This run uses the IHP SG13G2 PDK with a modified .lib file. The gates' delay, capacitance and power values were changed, so the results differ from those of the original IHP SG13G2. The other PDK files (.lef, .gds, wire RC) are unchanged.

`src/rtl/seq_mult_unit_pkg.sv`:
```
// Shared definitions for the sequential shift-add multiplier.
// Holds the controller state encoding and a constant-width helper
// used to size the iteration counter.
package seq_mult_unit_pkg;

  typedef enum logic [1:0] {
    ST_IDLE = 2'd0,
    ST_CALC = 2'd1,
    ST_SIGN = 2'd2,
    ST_DONE = 2'd3
  } state_e;

  // Ceiling log2, for elaboration-time sizing only.
  function automatic int clog2(input int n);
    int r;
    r = 0;
    while ((1 << r) < n) r++;
    return r;
  endfunction

endpackage

```
`src/rtl/seq_mult_unit_datapath.sv`:
```
// Shift-add multiplier datapath: acc/mcand/mplier registers plus product register.
// Ports: ld loads |A|,|B| and the result sign; add_shift does one add-and-shift step;
//        sign_fix writes the (optionally negated) {acc,mplier} to product.
module seq_mult_unit_datapath
  import seq_mult_unit_pkg::*;
#(
  parameter int WIDTH = 8
) (
  input  logic               clk,
  input  logic               rst,
  input  logic               ld,
  input  logic               add_shift,
  input  logic               sign_fix,
  input  logic [WIDTH-1:0]   a,
  input  logic [WIDTH-1:0]   b,
  input  logic               sgn,
  output logic [2*WIDTH-1:0] product
);

  logic [WIDTH-1:0]   acc_q, mcand_q, mplier_q;
  logic               neg_q;
  logic [2*WIDTH-1:0] prod_q;

  logic               a_neg, b_neg;
  logic [WIDTH-1:0]   a_abs, b_abs;
  logic [WIDTH:0]     sum;
  logic [2*WIDTH-1:0] raw;

  always_comb begin
    a_neg = sgn & a[WIDTH-1];
    b_neg = sgn & b[WIDTH-1];
    // Unsigned W-bit view of the magnitude: -2^(W-1) maps to 2^(W-1) without overflow.
    a_abs = a_neg ? -a : a;
    b_abs = b_neg ? -b : b;
    // Extra MSB captures the carry that is shifted back into the accumulator.
    sum   = {1'b0, acc_q} + {1'b0, (mplier_q[0] ? mcand_q : '0)};
    raw   = {acc_q, mplier_q};
  end

  always_ff @(posedge clk) begin
    if (rst) begin
      acc_q    <= '0;
      mcand_q  <= '0;
      mplier_q <= '0;
      neg_q    <= 1'b0;
      prod_q   <= '0;
    end else begin
      if (ld) begin
        acc_q    <= '0;
        mcand_q  <= a_abs;
        mplier_q <= b_abs;
        neg_q    <= a_neg ^ b_neg;
      end else if (add_shift) begin
        acc_q    <= sum[WIDTH:1];
        mplier_q <= {sum[0], mplier_q[WIDTH-1:1]};
      end
      if (sign_fix) begin
        // A zero magnitude never gets negated.
        prod_q <= (neg_q && (raw != '0)) ? -raw : raw;
      end
    end
  end

  assign product = prod_q;

endmodule

```
`src/rtl/seq_mult_unit.sv`:
```
// Sequential shift-add multiplier with valid/ready handshake, optional signed mode.
// Ports: in_valid/in_ready + operands in, out_valid/out_ready + product_out, busy.
// Result appears WIDTH+1 cycles after accept and is held until out_ready.
module seq_mult_unit
  import seq_mult_unit_pkg::*;
#(
  parameter int WIDTH     = 8,
  parameter bit SIGNED_EN = 1'b1
) (
  input  logic               clk,
  input  logic               rst,
  input  logic               in_valid,
  output logic               in_ready,
  input  logic [WIDTH-1:0]   multiplicand_in,
  input  logic [WIDTH-1:0]   multiplier_in,
  input  logic               is_signed,
  output logic               out_valid,
  input  logic               out_ready,
  output logic [2*WIDTH-1:0] product_out,
  output logic               busy
);

  localparam int            CW       = clog2(WIDTH);
  localparam logic [CW-1:0] CNT_LAST = CW'(WIDTH - 1);
  localparam logic [CW-1:0] CNT_ONE  = CW'(1);

  state_e        state_q, state_d;
  logic [CW-1:0] cnt_q, cnt_d;
  logic          ld, add_shift, sign_fix;
  logic          sgn;

  assign sgn = SIGNED_EN & is_signed;

  always_ff @(posedge clk) begin
    if (rst) begin
      state_q <= ST_IDLE;
      cnt_q   <= '0;
    end else begin
      state_q <= state_d;
      cnt_q   <= cnt_d;
    end
  end

  always_comb begin
    state_d   = state_q;
    cnt_d     = cnt_q;
    ld        = 1'b0;
    add_shift = 1'b0;
    sign_fix  = 1'b0;
    in_ready  = 1'b0;
    out_valid = 1'b0;
    busy      = 1'b1;
    case (state_q)
      ST_IDLE: begin
        in_ready = 1'b1;
        busy     = 1'b0;
        if (in_valid) begin
          ld      = 1'b1;
          cnt_d   = CNT_LAST;
          state_d = ST_CALC;
        end
      end
      ST_CALC: begin
        add_shift = 1'b1;
        if (cnt_q == '0) state_d = ST_SIGN;
        else             cnt_d   = cnt_q - CNT_ONE;
      end
      ST_SIGN: begin
        sign_fix = 1'b1;
        state_d  = ST_DONE;
      end
      ST_DONE: begin
        out_valid = 1'b1;
        if (out_ready) state_d = ST_IDLE;
      end
      default: state_d = ST_IDLE;
    endcase
  end

  seq_mult_unit_datapath #(.WIDTH(WIDTH)) u_dp (
    .clk       (clk),
    .rst       (rst),
    .ld        (ld),
    .add_shift (add_shift),
    .sign_fix  (sign_fix),
    .a         (multiplicand_in),
    .b         (multiplier_in),
    .sgn       (sgn),
    .product   (product_out)
  );

endmodule

```
`config.mk`:
```
export PLATFORM = ihp-sg13g2
export DESIGN_NAME = seq_mult_unit
export DESIGN_NICKNAME = d
export VERILOG_FILES = /design/src/rtl/seq_mult_unit_pkg.sv /design/src/rtl/seq_mult_unit_datapath.sv /design/src/rtl/seq_mult_unit.sv
export SDC_FILE = /design/constraint.sdc
export NUM_CORES = 1
export LEC_CHECK = 0
export BUFFER_PORTS_ARGS = -buffer_cell sg13g2_buf_4
export CAP_MARGIN = 20
export CORE_MARGIN = 22
export CORE_UTILIZATION = 40
export CTS_CLUSTER_SIZE = 8
export DETAILED_ROUTE_END_ITERATION = 6
export LIB_FILES = /design/modified/sg13g2_stdcell_typ_1p20V_25C.lib
export PLACE_DENSITY = 0.66
export SETUP_SLACK_MARGIN = 0.3
export SLEW_MARGIN = 10
export SYNTH_ARGS = -nofsm -noshare
export SYNTH_HDL_FRONTEND = slang
export SYNTH_HIERARCHICAL = 1
export SYNTH_SLANG_ARGS = --single-unit
```
`constraint.sdc`:
```
create_clock -name clk -period 1.2 [get_ports clk]
set_input_delay 0.24 -clock clk [delete_from_list [all_inputs] [get_ports clk]]
set_output_delay 0.24 -clock clk [all_outputs]
set_load 0.05 [all_outputs]
```
`ihp-sg13g2_excerpts/config.mk`:
```
# From ihp-sg13g2/config.mk (excerpt)
# The design's config.mk overrides what is set with ?=.
export DONT_USE_CELLS += \
sg13g2_lgcp_1 \
sg13g2_sighold \
sg13g2_slgcp_1 \
sg13g2_dfrbp_2
export IO_PLACER_V ?= Metal2
export IO_PLACER_H ?= Metal3
export MIN_ROUTING_LAYER    ?= Metal2
export MAX_ROUTING_LAYER    ?= Metal5
```
`ihp-sg13g2_excerpts/tech.lef`:
```
# From ihp-sg13g2/lef/sg13g2_tech.lef (excerpt)
LAYER Metal1
  TYPE ROUTING ;
  DIRECTION HORIZONTAL ;
  PITCH 0.42 ;
  WIDTH 0.16 ;
END Metal1
LAYER Metal2
  TYPE ROUTING ;
  DIRECTION VERTICAL ;
  PITCH 0.48 ;
  WIDTH 0.20 ;
END Metal2
LAYER Metal3
  TYPE ROUTING ;
  DIRECTION HORIZONTAL ;
  PITCH 0.42 ;
  WIDTH 0.20 ;
END Metal3
LAYER Metal4
  TYPE ROUTING ;
  DIRECTION VERTICAL ;
  PITCH 0.48 ;
  WIDTH 0.20 ;
END Metal4
LAYER Metal5
  TYPE ROUTING ;
  DIRECTION HORIZONTAL ;
  PITCH 0.42 ;
  WIDTH 0.20 ;
END Metal5
# From ihp-sg13g2/lef/sg13g2_stdcell.lef (excerpt)
SITE CoreSite
  CLASS CORE ;
  SIZE 0.48 BY 3.78 ;
END CoreSite
```
`ihp-sg13g2_excerpts/setRC.tcl`:
```
# From ihp-sg13g2/setRC.tcl (excerpt)
# Resistance in kohm and capacitance in pF, per um of wire. Final timing uses extracted values instead.
set_layer_rc -layer Metal2 -resistance 2.53519E-03 -capacitance 1.69121E-04
set_layer_rc -layer Metal3 -resistance 1.54329E-03 -capacitance 1.82832E-04
set_layer_rc -layer Metal4 -resistance 6.31424E-04 -capacitance 1.66454E-04
set_layer_rc -layer Metal5 -resistance 6.84051E-04 -capacitance 8.57431E-05
set_wire_rc -signal -resistance 2.07259E-03 -capacitance 1.73072E-04
set_wire_rc -clock -resistance 2.48603E-03 -capacitance 1.44812E-04
```
`ihp-sg13g2_excerpts/modified/cells.lib`:
```
/* modified .lib: these are not the original PDK's values */
/* An excerpt, not the whole library; the values are the modified ones that the flow read. Cells:
   for some kinds of gate, the type with the most total area after synthesis (run 1). Some cells of
   the worst setup path after synthesis (run 1) are included. Delay tables are given for some arcs
   of that path, cut to the rows and columns near its slews and loads. Where several tables fit an
   arc's edges, the slowest sets its delay; tables that set no delay on this path are left out. The
   other tables are samples, cut to their first index points. Everything else is left out. */
/* /design/modified/sg13g2_stdcell_typ_1p20V_25C.lib (modified) */
library (sg13g2_stdcell_typ_1p20V_25C) {
  delay_model : table_lookup;
  capacitive_load_unit (1,pf);
  leakage_power_unit : "1pW";
  time_unit : "1ns";
  voltage_unit : "1V";
  input_threshold_pct_fall : 50;
  input_threshold_pct_rise : 50;
  nom_voltage : 1.2;
  output_threshold_pct_fall : 50;
  output_threshold_pct_rise : 50;
  slew_lower_threshold_pct_fall : 20;
  slew_lower_threshold_pct_rise : 20;
  slew_upper_threshold_pct_fall : 80;
  slew_upper_threshold_pct_rise : 80;
  power_lut_template (POWER_7x7ds1) {
    variable_1 : input_transition_time;
    variable_2 : total_output_net_capacitance;
  }
  lu_table_template (TIMING_DELAY_7x7ds1) {
    variable_1 : input_net_transition;
    variable_2 : total_output_net_capacitance;
  }
  power_lut_template (passive_POWER_7x1ds1) {
    variable_1 : input_transition_time;
  }
  cell (sg13g2_a21oi_1) {
    area : 9.072;
    cell_leakage_power : 138.517;
    pin (Y) {
      direction : "output";
      function : "!((A1*A2)+B1)";
      internal_power () {
        related_pin : "B1";
        rise_power (POWER_7x7ds1) {
          index_1 ("0.0186, 0.0966");
          index_2 ("0.001, 0.0234");
          values ( \
            "0.00176382, 0.00211574", \
            "0.00171707, 0.00192001" \
          );
        }
      }
    }
    pin (A1) {
      direction : "input";
      capacitance : 0.0030742;
    }
    pin (A2) {
      direction : "input";
      capacitance : 0.00311048;
    }
    pin (B1) {
      direction : "input";
      capacitance : 0.00293586;
    }
  }
  cell (sg13g2_a221oi_1) {
    area : 14.5152;
    pin (Y) {
      direction : "output";
      function : "!((A1*A2)+(B1*B2)+C1)";
      timing () {
        related_pin : "C1";
        timing_sense : negative_unate;
        timing_type : combinational;
        when : "(!A1 * !A2 * B1 * !B2)";
        cell_rise (TIMING_DELAY_7x7ds1) {
          index_1 ("0.0186, 0.0966, 0.174");
          index_2 ("0.001, 0.0234");
          values ( \
            "0.039543, 0.148125", \
            "0.0580017, 0.169117", \
            "0.0710398, 0.189961" \
          );
        }
      }
    }
    pin (A1) {
      direction : "input";
      capacitance : 0.00302588;
    }
    pin (A2) {
      direction : "input";
      capacitance : 0.00306252;
    }
    pin (B1) {
      direction : "input";
      capacitance : 0.00298302;
    }
    pin (B2) {
      direction : "input";
      capacitance : 0.003081;
    }
    pin (C1) {
      direction : "input";
      capacitance : 0.00291302;
    }
  }
  cell (sg13g2_and2_1) {
    area : 9.072;
    cell_leakage_power : 151.371;
    pin (X) {
      direction : "output";
      function : "(A*B)";
      timing () {
        related_pin : "B";
        timing_sense : positive_unate;
        timing_type : combinational;
        cell_fall (TIMING_DELAY_7x7ds1) {
          index_1 ("0.0966, 0.174");
          index_2 ("0.001, 0.0234, 0.039");
          values ( \
            "0.0545249, 0.0868095, 0.10652", \
            "0.0676827, 0.100722, 0.1205" \
          );
        }
      }
    }
    pin (A) {
      direction : "input";
      capacitance : 0.00261884;
    }
    pin (B) {
      direction : "input";
      capacitance : 0.0026122;
    }
  }
  cell (sg13g2_buf_1) {
    area : 7.2576;
    cell_leakage_power : 101.492;
    pin (X) {
      direction : "output";
      function : "A";
      timing () {
        related_pin : "A";
        timing_sense : positive_unate;
        timing_type : combinational;
        cell_rise (TIMING_DELAY_7x7ds1) {
          index_1 ("0.0186, 0.0966");
          index_2 ("0.0234, 0.039, 0.0648, 0.108");
          values ( \
            "0.0657295, 0.0905679, 0.131567, 0.200052", \
            "0.08506, 0.109939, 0.150873, 0.219464" \
          );
        }
      }
    }
    pin (A) {
      direction : "input";
      capacitance : 0.00251236;
    }
  }
  cell (sg13g2_dfrbpq_1) {
    area : 48.9888;
    cell_leakage_power : 704.512;
    pin (Q) {
      direction : "output";
      function : "IQ";
      timing () {
        related_pin : "CLK";
        timing_sense : non_unate;
        timing_type : rising_edge;
        cell_rise (TIMING_DELAY_7x7ds1) {
          index_1 ("0.0186, 0.0966, 0.174");
          index_2 ("0.0234, 0.039");
          values ( \
            "0.144011, 0.172167", \
            "0.168806, 0.197037", \
            "0.185413, 0.213636" \
          );
        }
      }
    }
    pin (CLK) {
      direction : "input";
      capacitance : 0.00285277;
      internal_power () {
        rise_power (passive_POWER_7x1ds1) {
          index_1 ("0.0186, 0.0966");
          values ( \
            "0.00773276, 0.00746235" \
          );
        }
      }
    }
    pin (D) {
      direction : "input";
      capacitance : 0.00146221;
    }
    pin (RESET_B) {
      direction : "input";
      capacitance : 0.00523926;
    }
    ff (IQ,IQN) {
      clear : "RESET_B'";
      clocked_on : "CLK";
      next_state : "D";
    }
  }
  cell (sg13g2_inv_1) {
    area : 5.4432;
    cell_leakage_power : 100.805;
    pin (Y) {
      direction : "output";
      function : "!(A)";
      timing () {
        related_pin : "A";
        timing_sense : negative_unate;
        timing_type : combinational;
        cell_rise (TIMING_DELAY_7x7ds1) {
          index_1 ("0.0186, 0.0966");
          index_2 ("0.001, 0.0234, 0.039");
          values ( \
            "0.0115162, 0.0475423, 0.0717567", \
            "0.0223067, 0.0713322, 0.0965115" \
          );
        }
      }
    }
    pin (A) {
      direction : "input";
      capacitance : 0.00295347;
    }
  }
  cell (sg13g2_mux2_1) {
    area : 18.144;
    cell_leakage_power : 298.07;
    pin (X) {
      direction : "output";
      function : "(!S*A0)+(S*A1)";
      timing () {
        related_pin : "A0";
        timing_sense : positive_unate;
        timing_type : combinational;
        cell_rise (TIMING_DELAY_7x7ds1) {
          index_1 ("0.0186, 0.0966");
          index_2 ("0.001, 0.0234, 0.039");
          values ( \
            "0.0668757, 0.126655, 0.16423", \
            "0.0969375, 0.156998, 0.194655" \
          );
        }
      }
    }
    pin (A0) {
      direction : "input";
      capacitance : 0.00278055;
    }
    pin (A1) {
      direction : "input";
      capacitance : 0.00288461;
    }
    pin (S) {
      direction : "input";
      capacitance : 0.00505031;
    }
  }
  cell (sg13g2_nand2_1) {
    area : 7.2576;
    cell_leakage_power : 131.618;
    pin (Y) {
      direction : "output";
      function : "!(A*B)";
      timing () {
        related_pin : "A";
        timing_sense : negative_unate;
        timing_type : combinational;
        cell_rise (TIMING_DELAY_7x7ds1) {
          index_1 ("0.0186, 0.0966, 0.174");
          index_2 ("0.001, 0.0234");
          values ( \
            "0.0131764, 0.050379", \
            "0.0253492, 0.0751175", \
            "0.031424, 0.0947186" \
          );
        }
      }
    }
    pin (A) {
      direction : "input";
      capacitance : 0.00389601;
    }
    pin (B) {
      direction : "input";
      capacitance : 0.00402046;
    }
  }
  cell (sg13g2_nor2_1) {
    area : 7.2576;
    cell_leakage_power : 123.556;
    pin (Y) {
      direction : "output";
      function : "!(A+B)";
      timing () {
        related_pin : "A";
        timing_sense : negative_unate;
        timing_type : combinational;
        cell_rise (TIMING_DELAY_7x7ds1) {
          index_1 ("0.0186, 0.0966");
          index_2 ("0.001, 0.0234");
          values ( \
            "0.0293635, 0.121042", \
            "0.0459274, 0.142828" \
          );
        }
      }
    }
    pin (A) {
      direction : "input";
      capacitance : 0.00337515;
    }
    pin (B) {
      direction : "input";
      capacitance : 0.00324016;
    }
  }
  cell (sg13g2_o21ai_1) {
    area : 9.072;
    cell_leakage_power : 115.242;
    pin (Y) {
      direction : "output";
      function : "!((A1+A2)*B1)";
      timing () {
        related_pin : "B1";
        timing_sense : negative_unate;
        timing_type : combinational;
        when : "(!A1 * A2)";
        cell_fall (TIMING_DELAY_7x7ds1) {
          index_1 ("0.0186, 0.0966, 0.174");
          index_2 ("0.001, 0.0234");
          values ( \
            "0.0250367, 0.102845", \
            "0.0420813, 0.135222", \
            "0.0511323, 0.1629" \
          );
        }
      }
      internal_power () {
        related_pin : "B1";
        rise_power (POWER_7x7ds1) {
          index_1 ("0.0186, 0.0966, 0.174");
          index_2 ("0.001, 0.0234, 0.039");
          values ( \
            "0.00148448, 0.00193465, 0.00192797", \
            "0.00135005, 0.00172776, 0.00176192", \
            "0.00148002, 0.00160096, 0.00172048" \
          );
        }
      }
    }
    pin (A1) {
      direction : "input";
      capacitance : 0.00465274;
    }
    pin (A2) {
      direction : "input";
      capacitance : 0.00461003;
    }
    pin (B1) {
      direction : "input";
      capacitance : 0.00442929;
    }
  }
  cell (sg13g2_or2_1) {
    area : 9.072;
    cell_leakage_power : 190.726;
    pin (X) {
      direction : "output";
      function : "(A+B)";
      timing () {
        related_pin : "B";
        timing_sense : positive_unate;
        timing_type : combinational;
        cell_rise (TIMING_DELAY_7x7ds1) {
          index_1 ("0.0186, 0.0966");
          index_2 ("0.039, 0.0648, 0.108");
          values ( \
            "0.145027, 0.209382, 0.316869", \
            "0.176543, 0.24109, 0.348639" \
          );
        }
      }
    }
    pin (A) {
      direction : "input";
      capacitance : 0.00313531;
    }
    pin (B) {
      direction : "input";
      capacitance : 0.00291734;
    }
  }
  cell (sg13g2_tiehi) {
    area : 7.2576;
    cell_leakage_power : 88.8411;
    pin (L_HI) {
      direction : "output";
      function : "1";
    }
  }
  cell (sg13g2_xnor2_1) {
    area : 14.5152;
    cell_leakage_power : 194.767;
    pin (Y) {
      direction : "output";
      function : "!(A^B)";
      timing () {
        related_pin : "A";
        timing_sense : non_unate;
        timing_type : combinational;
        cell_rise (TIMING_DELAY_7x7ds1) {
          index_1 ("0.0186, 0.0966");
          index_2 ("0.001, 0.0234");
          values ( \
            "0.0533082, 0.182687", \
            "0.080299, 0.214211" \
          );
        }
      }
    }
    pin (A) {
      direction : "input";
      capacitance : 0.00685858;
    }
    pin (B) {
      direction : "input";
      capacitance : 0.00620774;
    }
  }
}
```
Results with the modified .lib:
### After elaboration in Yosys (flattened, before gate mapping)

Index checks and enable logic that the tools add are counted.

* output and inout port bits: 19
* flip-flop bits (word level): 46
* input port bits: 21
* word-level logic and storage cells: 51

* $add $sub $neg: 5
* bitwise operators: 3
* multiplexer cells: 20
* reduce and logical (&&, ||, !) cells: 9
* equality and inequality tests: 7

Operators by type and width (number)
* $mux 8: 5
* $mux 16: 1
* $neg 16->16: 1
* $neg 8->8: 2
* $reduce_bool 16->1: 1
* $add 8x8->9: 1
* $ne 2x2->1 const B: 4
* $pmux 2 s4: 1
* $mux 1: 7
* $mux 2: 3
* $mux 3: 2
* $pmux 3 s2: 1
* $reduce_and 3->1: 2
* $eq 2x2->1 const B: 2
* $reduce_bool 2->1: 2
* $logic_not 3->1: 1
* $sub 3x1->3 const B: 1
* $and 1x1->1: 2
* $eq 2x1->1 const B: 1
* $logic_not 2->1: 1
* $reduce_or 2->1: 1
* $logic_and 1x1->1: 1
* $xor 1x1->1: 1

### Logic depth before layout (Yosys ltp)

Gate-level depths: netlist (run 1).

* depth in word-level cells: 4
* depth in mapped cells: 10

### Hierarchy

Netlist (run 1), hierarchy kept.

By module, submodules not included
* seq_mult_unit_datapath: sequential area each 2008.5 sq um, instances 1, area each 5299.7 sq um, cells an instance 388
* seq_mult_unit: sequential area each 244.9 sq um, instances 1, area each 518.9 sq um, cells an instance 35

### Worst setup path after synthesis (run 1)

Ideal clock, no wire load.

* path type: register to register
* start: register state_q[0]
* end: register u_dp.acc_q[5]
* setup time: 84 ps
* path buffers: 2
* slack: 195 ps
* arrival: 921 ps
* required time: 1116 ps
* cell stages (with the launch flop): 11
* cells stage by stage: dfrbpq_1 -> or2_1 -> inv_1 -> and2_1 -> buf_1 -> nor2_1 -> buf_1 -> o21ai_1 -> inv_1 -> o21ai_1 -> a221oi_1

* cells in the longest elaborated chain, start to end: 3

RTL lines
* from (decl): line seq_mult_unit.sv:27 `state_e state_q, state_d;`
* from (signal assigned): line seq_mult_unit.sv:39 `state_q <= state_d;`
* $logic_not 2->1: line seq_mult_unit.sv:53 `case (state_q)`
* $mux 1: line seq_mult_unit.sv:53
* via ld: line seq_mult_unit.sv:29 `logic ld, add_shift, sign_fix;`
* $reduce_or 2->1 (no line)
* to (signal assigned): line seq_mult_unit_datapath.sv:54 `acc_q <= sum[WIDTH:1];`
* to (decl): line seq_mult_unit_datapath.sv:20 `logic [WIDTH-1:0] acc_q, mcand_q, mplier_q;`

The timed path passes the listed nets, and every way through them passes these cells.
A chain may end at the register's enable or synchronous reset.

### Worst setup path in the final report (run 1)

* start: register u_dp.mcand_q[1]
* end: register u_dp.acc_q[3]

* cells in the longest elaborated chain, start to end: 2

RTL lines
* from (decl): line seq_mult_unit_datapath.sv:20
* from (signal assigned): line seq_mult_unit_datapath.sv:50 `mcand_q <= a_abs;`
* $mux 8: line seq_mult_unit_datapath.sv:36 `sum = {1'b0, acc_q} + {1'b0, (mplier_q[0] ? mcand_q : '0)};`
* $add 8x8->9: line seq_mult_unit_datapath.sv:36

No other way between the ends.

### Use of the excerpt's cells after synthesis (run 1)

Instances and area
* dfrbpq_1: number 46, total area 2253.5 sq um
* a21oi_1: number 45, total area 408.2 sq um
* o21ai_1: number 40, total area 362.9 sq um
* nor2_1: number 48, total area 348.4 sq um
* nand2_1: number 37, total area 268.5 sq um
* xnor2_1: number 17, total area 246.8 sq um
* buf_1: number 24, total area 174.2 sq um
* or2_1: number 15, total area 136.1 sq um
* a221oi_1: number 8, total area 116.1 sq um
* inv_1: number 19, total area 103.4 sq um
* and2_1: number 8, total area 72.6 sq um
* mux2_1: number 4, total area 72.6 sq um
* tiehi: number 2, total area 14.5 sq um
* types not in the excerpt (18): number 110, total area 1240.9 sq um
* all cells: number 423, total area 5818.7 sq um

### Slew, load and delay along the worst setup path after synthesis (run 1)

Ideal clock, no wire load.

* path type: register to register
* launch clock arrival: 0.0000 ns

Arc by arc
* dfrbpq_1: pins CLK->Q, transitions rise->rise, slew at the input 0.0000 ns, fanout 9, load capacitance 0.0308 pF, arc delay 0.1515 ns, arrival at the output 0.1515 ns
* or2_1: pins B->X, transitions rise->rise, slew at the input 0.0863 ns, fanout 2, load capacitance 0.0530 pF, arc delay 0.2074 ns, arrival at the output 0.3589 ns
* inv_1: pins A->Y, transitions rise->fall, slew at the input 0.1998 ns, fanout 2, load capacitance 0.0526 pF, arc delay 0.1352 ns, arrival at the output 0.4941 ns
* and2_1: pins B->X, transitions fall->fall, slew at the input 0.1075 ns, fanout 1, load capacitance 0.0025 pF, arc delay 0.0585 ns, arrival at the output 0.5526 ns
* buf_1: pins A->X, transitions fall->fall, slew at the input 0.0124 ns, fanout 8, load capacitance 0.0223 pF, arc delay 0.0584 ns, arrival at the output 0.6110 ns
* nor2_1: pins A->Y, transitions fall->rise, slew at the input 0.0436 ns, fanout 2, load capacitance 0.0067 pF, arc delay 0.0585 ns, arrival at the output 0.6695 ns
* buf_1: pins A->X, transitions rise->rise, slew at the input 0.0528 ns, fanout 10, load capacitance 0.0408 pF, arc delay 0.1019 ns, arrival at the output 0.7715 ns
* o21ai_1: pins B1->Y, transitions rise->fall, slew at the input 0.0991 ns, fanout 1, load capacitance 0.0029 pF, arc delay 0.0503 ns, arrival at the output 0.8218 ns
* inv_1: pins A->Y, transitions fall->rise, slew at the input 0.0364 ns, fanout 1, load capacitance 0.0046 pF, arc delay 0.0202 ns, arrival at the output 0.8420 ns
* o21ai_1: pins B1->Y, transitions rise->fall, slew at the input 0.0169 ns, fanout 1, load capacitance 0.0028 pF, arc delay 0.0310 ns, arrival at the output 0.8730 ns
* a221oi_1: pins C1->Y, transitions fall->rise, slew at the input 0.0450 ns, fanout 1, load capacitance 0.0014 pF, arc delay 0.0480 ns, arrival at the output 0.9210 ns

* arrival: 0.9210 ns
* required time: 1.1163 ns
* slack: 0.1953 ns

Results with the modified .lib:
==> results of run 1 <==
## worst max-delay path, cell delays in order, from the launching register on
cell	delay, ns
dfrbpq_2	0.13
or2_1	0.11
a221oi_1	0.12
or2_1	0.12
mux2_1	0.14
a21o_1	0.08
a221oi_1	0.08
## registers in the layout (all words and copies together), names as in the netlist
signal,cells
state_q,2
cnt_q,3
u_dp/mcand_q,8
u_dp/neg_q,1
u_dp/product,16
u_dp/mplier_q,8
u_dp/acc_q,8
## path summary, 6_finish.rpt
path	startpoint	end	slack, ns	cells past startpoint
max	u_dp/mcand_q[1]$_SDFFE_PP0P_	u_dp/acc_q[3]$_SDFFE_PP0P_	0.34	6
min	u_dp/product[0]$_SDFFE_PP0P_	u_dp/product[0]$_SDFFE_PP0P_	0.19	2
max reg2reg	u_dp/mcand_q[1]$_SDFFE_PP0P_	u_dp/acc_q[3]$_SDFFE_PP0P_	0.34	6
min reg2reg	u_dp/product[0]$_SDFFE_PP0P_	u_dp/product[0]$_SDFFE_PP0P_	0.19	2
## cell type report
type | count | area (um^2)
Tie cell | 46 | 334
Clock buffer | 9 | 131
Timing Repair Buffer | 86 | 916
Inverter | 19 | 105
Sequential cell | 46 | 2260
Clock inverter | 2 | 10.9
Multi-Input combinational cell | 327 | 3170
Fill cell | 857 | 7190
## metal layers
layer,part of all wire (%),global-route usage [%],routed length (um)
Metal2,52,13.3,5470
Metal3,46,8.86,4880
Metal4,2.1,0.0686,223
Metal5,0,0,0
## logic make-up (layout without fill, tap and decap cells)
kind of cell,after synthesis,after routing,synth area share (%)
other,2,46,0.249
DFF,46,46,38.7
muxes,4,4,1.25
AOI/OAI and AO/OA,103,103,17.3
and+or+nand+nor,189,189,28.0
xor gates and xnor gates,31,31,7.73
buffers and inverters,48,116,6.70
## report_power, final
| part | total (uW) | switching, uW | internal [uW] |
|---|---|---|---|
| sequential | 1700 | 111 | 1590 |
| clock | 612 | 346 | 266 |
| combinational | 925 | 598 | 328 |
| total | 3240 | 1050 | 2190 |
## layout by cell type (no fill, tap or decap)
cell type and n:
and3_1 2, a21o_1 7, nand2_1 37, or3_1 3, nor3_2 3, nor3_1 15
buf_1 42, dfrbpq_1 42, a221oi_1 8, xor2_1 14, and2_1 8, tiehi 46
and4_1 2, nor4_1 2, dfrbpq_2 4, nand3_1 21, buf_2 5, a21oi_1 45
inv_2 1, or2_1 14, nand3b_1 4, mux2_1 4, o21ai_1 40, buf_4 48
nand4_1 3, xnor2_1 17, nand2b_1 17, or2_2 2, a22oi_1 3, nor2b_1 8
nor2_1 48, inv_1 20
## metrics by stage
stage	setup slack (ns)	hold slack, ns	instances	power, uW	utilization [%]
after floorplan	0.308	0.181	467	2350	-
final	0.342	0.193	535	3240	49.1
after CTS	0.317	0.197	528	3250	48.6
after global routing	0.295	0.200	535	3440	49.1
after global placement	0.264	0.189	510	2590	47.2
after detailed placement	0.209	0.192	510	2610	47.2
## repair_timing
item / in CTS / in global routing
setup endpoints to repair: 9 / 10
resized for setup: 0 / 7
pin swaps: 5 / 9
setup buffers: 7 / 7
==> results.json, run 1 <==
{
  "drv_slew": 0,
  "dp_hpwl_mm": 8.32,
  "max-slew-margin-rel_pct": 92.4,
  "power-per-cell-area_nw_per_um2": 468,
  "synth_top_area_share_pct": 38.7,
  "grt_overflow_total": 0,
  "ys.flop_type": "dfrbpq_1",
  "wirelength_mm": 10.6,
  "skew_ns": 0.00425,
  "stdcell_area_um2": 6930,
  "antenna_cells": 0,
  "areaGrowthSynthToFinish_pct": 19.1,
  "viasPerCell": 5.56,
  "wl_per_cell_um": 19.7,
  "nets": 556,
  "antenna_found_initial": 0,
  "clk_latency_ns": 0.13,
  "path_clk_slew_ns": 0.02,
  "setup_violations": 0,
  "track_usage_pct": 5.42,
  "drc": 0,
  "rsz0062_at_grt": "yes",
  "gp_congestion": 0.509,
  "num_vias": 2973,
  "die_h_um": 165,
  "clkSinkCount": 46,
  "cts_tree": "done",
  "avgSynthCellArea_um2": 13.8,
  "ys_warn_count": 4,
  "setup_tns_ns": 0,
  "drt_iter0_markers": 156,
  "holdBufCountCts": 0,
  "status": "complete, no violations",
  "synth_commonest_cells": "48 x nor2_1, 46 x dfrbpq_1, 45 x a21oi_1",
  "cap_violations": 0,
  "synth_seq_cells": 46,
  "synth.area.top_cells": "dfrbpq_1 39%, a21oi_1 7.0%, o21ai_1 6.2%",
  "core.rowCount": 31,
  "path_class": "reg2reg",
  "hp-class": "reg2reg",
  "cp_max_fo": 4,
  "startpoint_type": "flip-flop",
  "start_util_pct": 41.2,
  "cts_root_buf": "buf_4",
  "ys_seq_area_share_pct": 38.7,
  "grt_pass1_vias": 2983,
  "worst_pin_slew_ns": 0.192,
  "htreeDepth": 3,
  "clock_path_buffers": 2,
  "io_buffers": 39,
  "cp-end-kind": "flip-flop",
  "yosys.area.top_type": "dfrbpq_1",
  "power_leakage_uw": 0.706,
  "die_width_um": 165,
  "die_area_um2": 27100,
  "fmax_mhz": 1160,
  "syn_area_um2": 5820,
  "firstDrtPassIters": 5,
  "cp.required_ns": 1.24,
  "yosysUniqueCellTypes": 31,
  "drv_fanout": 0,
  "post_dp_cell_area_um2": 6660,
  "grt_max_degree": 9,
  "grt_pass1_wl_mm": 17.0,
  "worstPathArrival_ns": 0.90,
  "io_pins": 40,
  "num_tap_cells": 0,
  "drive_above_1_share_pct": 11.8,
  "fin_crit_sh_pct": 71.5,
  "core_area_um2": 14100,
  "netlist_instances": 423,
  "synth.most_common_cell": "nor2_1",
  "timing.final.crit_period_ns": 0.858,
  "irDropWorstVdd_v": 0.00513,
  "hold_violations": 0,
  "postRouteAntennaNets": 0,
  "numCtsBuffers": 9
}
Power figures use the tool's default switching activity.
==> run 2, diff against run 1 <==
==> constraint.sdc (replaced) <==
create_clock -name clk -period 0.9 [get_ports clk]
set_input_delay 0.18 -clock clk [delete_from_list [all_inputs] [get_ports clk]]
set_output_delay 0.18 -clock clk [all_outputs]
set_load 0.05 [all_outputs]
Results with the modified .lib:
==> results.json, run 2 (synthesized netlist as in run 1, its figures left out) <==
{
  "status": "complete, no violations",
  "drc": 0,
  "sequentialPowerShare_pct": 46.3,
  "antenna_cells": 0,
  "cp_max_fo": 4,
  "die_h_um": 165,
  "cp.required_ns": 0.94,
  "core_area_um2": 14100,
  "grt_pass1_wl_mm": 19.0,
  "io_pins": 40,
  "nets": 611,
  "power_frac_comb_pct": 36.0,
  "power_leakage_uw": 0.627,
  "hp-class": "in2reg",
  "dp_hpwl_mm": 8.67,
  "clk_latency_ns": 0.13,
  "p_int_uw": 3250,
  "start_util_pct": 41.2,
  "clockPowerShare_pct": 17.7,
  "grt_use_metal2_pct": 15.7,
  "fin_crit_sh_pct": 91.2,
  "holdBufCountCts": 0,
  "wl_per_cell_um": 20.1,
  "max-slew-margin-rel_pct": 94.0,
  "power-per-cell-area_nw_per_um2": 621,
  "grt_pass1_vias": 3223,
  "setup_violations": 0,
  "path_clk_slew_ns": 0.03,
  "seq_area_um2": 2280,
  "antenna_found_initial": 0,
  "worstPathArrival_ns": 0.86,
  "multi_input_area_um2": 3330,
  "cap_violations": 0,
  "grt_overflow_total": 0,
  "skew_ns": 0.00559,
  "final_cell_mix": "69 x buf_1, 48 x buf_4, 46 x tiehi, 43 x nor2_1, 40 x o21ai_1",
  "clock_path_buffers": 2,
  "busiest_layer": "Metal2",
  "cp-end-kind": "flip-flop",
  "wirelength_mm": 11.9,
  "cts_tree": "done",
  "track_usage_pct": 6.07,
  "clkSinkCount": 46,
  "drive_above_1_share_pct": 23.1,
  "startpoint_type": "flip-flop",
  "num_vias": 3232,
  "reg2reg_slack_ns": 0.08,
  "p_switching_uw": 1590,
  "drt_iter0_markers": 196,
  "irDropWorstVdd_v": 0.0137,
  "firstDrtPassIters": 4,
  "areaGrowthSynthToFinish_pct": 34.1,
  "numCtsBuffers": 9,
  "path_class": "reg2reg",
  "post-place-ws_ns": 0.0214,
  "viasPerCell": 5.46,
  "worst_pin_slew_ns": 0.150,
  "sw_frac_of_total_pct": 32.8,
  "num_tap_cells": 0,
  "rsz0062_at_grt": "yes",
  "die_width_um": 165,
  "gp_congestion": 0.505,
  "postRouteAntennaNets": 0,
  "drv_fanout": 0,
  "fmax_mhz": 1220,
  "timing.final.crit_period_ns": 0.820,
  "cts_root_buf": "buf_4",
  "htreeDepth": 3,
  "die_area_um2": 27100,
  "grt_max_degree": 9,
  "largest_register_ffs": 16,
  "postLayoutSetupSlackWorst_ns": 0.0795,
  "core.rowCount": 31,
  "hold_ws_ns": 0.141,
  "fill_cells": 828,
  "drv_slew": 0,
  "final_common_cell": "buf_1",
  "hold_violations": 0,
  "io_buffers": 39,
  "global_route.usage.metal3_pct": 9.28,
  "use_metal4_pct": 0.0857,
  "setup_tns_ns": 0
}
==> run 2: cell count changes in the layout (fill, tap and decap cells not counted), moves of 12 or more <==
| cell | before | now |
|---|---|---|
| a21oi_1 | 45 | 33 |
| a21oi_2 | 0 | 12 |
| buf_1 | 42 | 69 |
| buf_2 | 5 | 20 |
| buf_8 | 0 | 15 |
==> run 2: per-stage QoR <==
| stage | instances | power (uW) | utilization (%) | cell area [um^2] |
|---|---|---|---|---|
| 5_1_grt | 592 | 5120 | 55.3 | 7800 |
| 3_3_place_gp | 526 | 3550 | 48.8 | 6890 |
| 2_1_floorplan | 467 | 3290 | - | 6420 |
| 4_1_cts | 578 | 4750 | 53.8 | 7590 |
| 3_5_place_dp | 526 | 3580 | 48.8 | 6890 |
| 6_report | 592 | 4840 | 55.3 | 7800 |
==> run 2: routing by layer <==
| layer | up-vias | wire length (um) |
|---|---|---|
| Metal3 | 71 | 5200 |
| Metal5 | - | 29 |
| Metal4 | 4 | 488 |
| Metal2 | 1398 | 6170 |
| Metal1 | 1759 | - |
==> run 2: final timing paths <==
kind                                 from                      endpoint  cells past startpoint
min reg2reg  u_dp/product[8]$_SDFFE_PP0P_  u_dp/product[8]$_SDFFE_PP0P_                      2
min                                   rst         cnt_q[1]$_SDFFE_PP0P_                      2
max reg2reg    u_dp/acc_q[1]$_SDFFE_PP0P_    u_dp/acc_q[3]$_SDFFE_PP0P_                      6
max            u_dp/acc_q[1]$_SDFFE_PP0P_    u_dp/acc_q[3]$_SDFFE_PP0P_                      6
==> run 2: power groups by stage <==
stage / clock network, uW / logic, uW / registers, uW
floorplan: 0 / 947 / 2340
global placement: 0 / 1280 / 2270
detailed placement: 0 / 1310 / 2270
CTS: 887 / 1620 / 2240
global route: 962 / 1900 / 2260
finish: 855 / 1740 / 2240
==> run 2: layout make-up <==
| type | instances | area share (%) |
|---|---|---|
| Inverter | 19 | 1.49 |
| Tie cell | 46 | 4.28 |
| Multi-Input combinational cell | 327 | 42.7 |
| Clock inverter | 2 | 0.140 |
| Sequential cell | 46 | 29.2 |
| Clock buffer | 11 | 1.86 |
| Timing Repair Buffer | 141 | 20.3 |
==> run 2: worst max-delay path, cell delays in order, from the launching register on <==
cell,delay (ns)
dfrbpq_2,0.13
or2_1,0.10
a221oi_1,0.11
or2_1,0.11
mux2_1,0.14
a21o_1,0.08
a221oi_1,0.08
==> run 2: repair_timing <==
| item | in CTS | in global routing |
|---|---|---|
| pin swaps | 28 | 34 |
| resized for setup | 51 | 22 |
| setup buffers | 39 | 14 |
| setup endpoints to repair | 43 | 43 |
==> run 3, diff against run 2 <==
==> constraint.sdc (replaced) <==
create_clock -name clk -period 0.9 [get_ports clk]
set_input_delay 0.18 -clock clk [delete_from_list [all_inputs] [get_ports clk]]
set_output_delay 0.18 -clock clk [all_outputs]
set_load 0.005 [all_outputs]
Results with the modified .lib:
==> results.json, run 3 (synthesized netlist as in run 1, its figures left out) <==
{
  "status": "complete, no violations",
  "cp.required_ns": 0.94,
  "wirelength_mm": 12.7,
  "final_cells": 595,
  "largest_register_ffs": 16,
  "setup_violations": 0,
  "final_cell_mix": "74 x buf_1, 48 x buf_4, 46 x tiehi, 41 x nor2_1, 40 x o21ai_1",
  "htreeDepth": 3,
  "clk_latency_ns": 0.13,
  "startpoint_type": "flip-flop",
  "seq_area_um2": 2280,
  "io_buffers": 39,
  "worstPathArrival_ns": 0.88,
  "firstDrtPassIters": 5,
  "hold_ws_ns": 0.145,
  "final_common_cell": "buf_1",
  "drv_slew": 0,
  "core.rowCount": 31,
  "antenna_found_initial": 0,
  "fin_crit_sh_pct": 93.4,
  "power-per-cell-area_nw_per_um2": 606,
  "cp_max_fo": 4,
  "clkSinkCount": 46,
  "gp_congestion": 0.521,
  "worst_pin_slew_ns": 0.149,
  "drc": 0,
  "path_class": "reg2reg",
  "rsz0062_at_grt": "yes",
  "wl_per_cell_um": 21.3,
  "die_area_um2": 27100,
  "antenna_cells": 0,
  "multi_input_area_um2": 3350,
  "cap_violations": 0,
  "core_area_um2": 14100,
  "grt_overflow_total": 0,
  "cts_tree": "done",
  "setup_tns_ns": 0,
  "start_util_pct": 41.2,
  "viasPerCell": 5.71,
  "cp-end-kind": "flip-flop",
  "power_leakage_uw": 0.626,
  "crit_start": "u_dp/acc_q[1]$_SDFFE_PP0P_",
  "r2r_start": "u_dp/acc_q[1]$_SDFFE_PP0P_",
  "num_vias": 3397,
  "skew_ns": 0.00596,
  "max-slew-margin-rel_pct": 94.1,
  "clock_path_buffers": 2,
  "cts_root_buf": "buf_4",
  "hold_start": "rst",
  "grt_max_degree": 9,
  "grt_pass1_wl_mm": 19.9,
  "num_tap_cells": 0,
  "die_h_um": 165,
  "hp-class": "in2reg",
  "die_width_um": 165,
  "timing.final.crit_period_ns": 0.840,
  "track_usage_pct": 6.35,
  "io_pins": 40,
  "areaGrowthSynthToFinish_pct": 36.6,
  "drv_fanout": 0,
  "dp.cells": 522,
  "hold_violations": 0,
  "holdBufCountCts": 0,
  "post_dp_cell_area_um2": 6820,
  "irDropWorstVdd_v": 0.00917,
  "nets": 611,
  "path_clk_slew_ns": 0.03,
  "drt_iter0_markers": 191,
  "drive_above_1_share_pct": 23.2,
  "numCtsBuffers": 9,
  "grt_pass1_vias": 3325,
  "dp_hpwl_mm": 8.81,
  "fill_cells": 797,
  "fmax_mhz": 1190,
  "postRouteAntennaNets": 0,
  "stdcell_area_um2": 7950
}
run 3: changes by cell type in the layout (fill, tap and decap cells not counted), sizes merged:
cell | before | now
buf | 152 | 155
run 3: worst paths after layout:
check	end	slack, ns	depth (start not counted)
worst max-delay path	u_dp/acc_q[3]$_SDFFE_PP0P_	0.06	6
worst min-delay path	cnt_q[1]$_SDFFE_PP0P_	0.14	2
worst max register to register	u_dp/acc_q[3]$_SDFFE_PP0P_	0.06	6
worst min register to register	u_dp/product[0]$_SDFFE_PP0P_	0.19	2
run 3: through the flow:
stage | util, % | setup WS (ns) | total power, uW
finish | 56.3 | 0.0598 | 4820
global route | 56.3 | 0.0240 | 5090
CTS | 53.6 | 0.0790 | 4610
detailed placement | 48.3 | 0.0278 | 3390
global placement | 48.3 | 0.0701 | 3360
floorplan | - | 0.0582 | 3030
run 3: repair_timing:
item,in CTS,in global routing
setup endpoints to repair,43,43
pin swaps,32,28
gates cloned,0,0
gates resized for setup,53,39
setup buffers,39,18
run 3: routing by layer:
layer | wire [um] | up-vias | track usage, % | part of all wire, %
Metal1 | - | 1763 | - | -
Metal2 | 6380 | 1513 | 16.6 | 50
Metal3 | 5480 | 121 | 9.56 | 43
Metal4 | 825 | 0 | 0.120 | 6.5
Metal5 | 0 | - | 0 | 0
run 3: power breakdown:
group | switching, uW | internal, uW
combinational | 885 | 779
clock | 493 | 414
sequential | 114 | 2130
run 3: worst max-delay path, stage by stage (launching register included):
cell      delay, ns
dfrbpq_2       0.12
or2_1          0.10
a221oi_1       0.13
or2_1          0.11
mux2_1         0.14
a21o_1         0.08
a221oi_1       0.08
run 3: layout make-up:
class | count | area share (%)
inverter | 19 | 1.32
sequential | 46 | 28.7
tie | 46 | 4.20
clock inverter | 2 | 0.137
clock buffer | 14 | 2.10
multi-input combinational | 327 | 42.1
timing repair buffer | 141 | 21.4
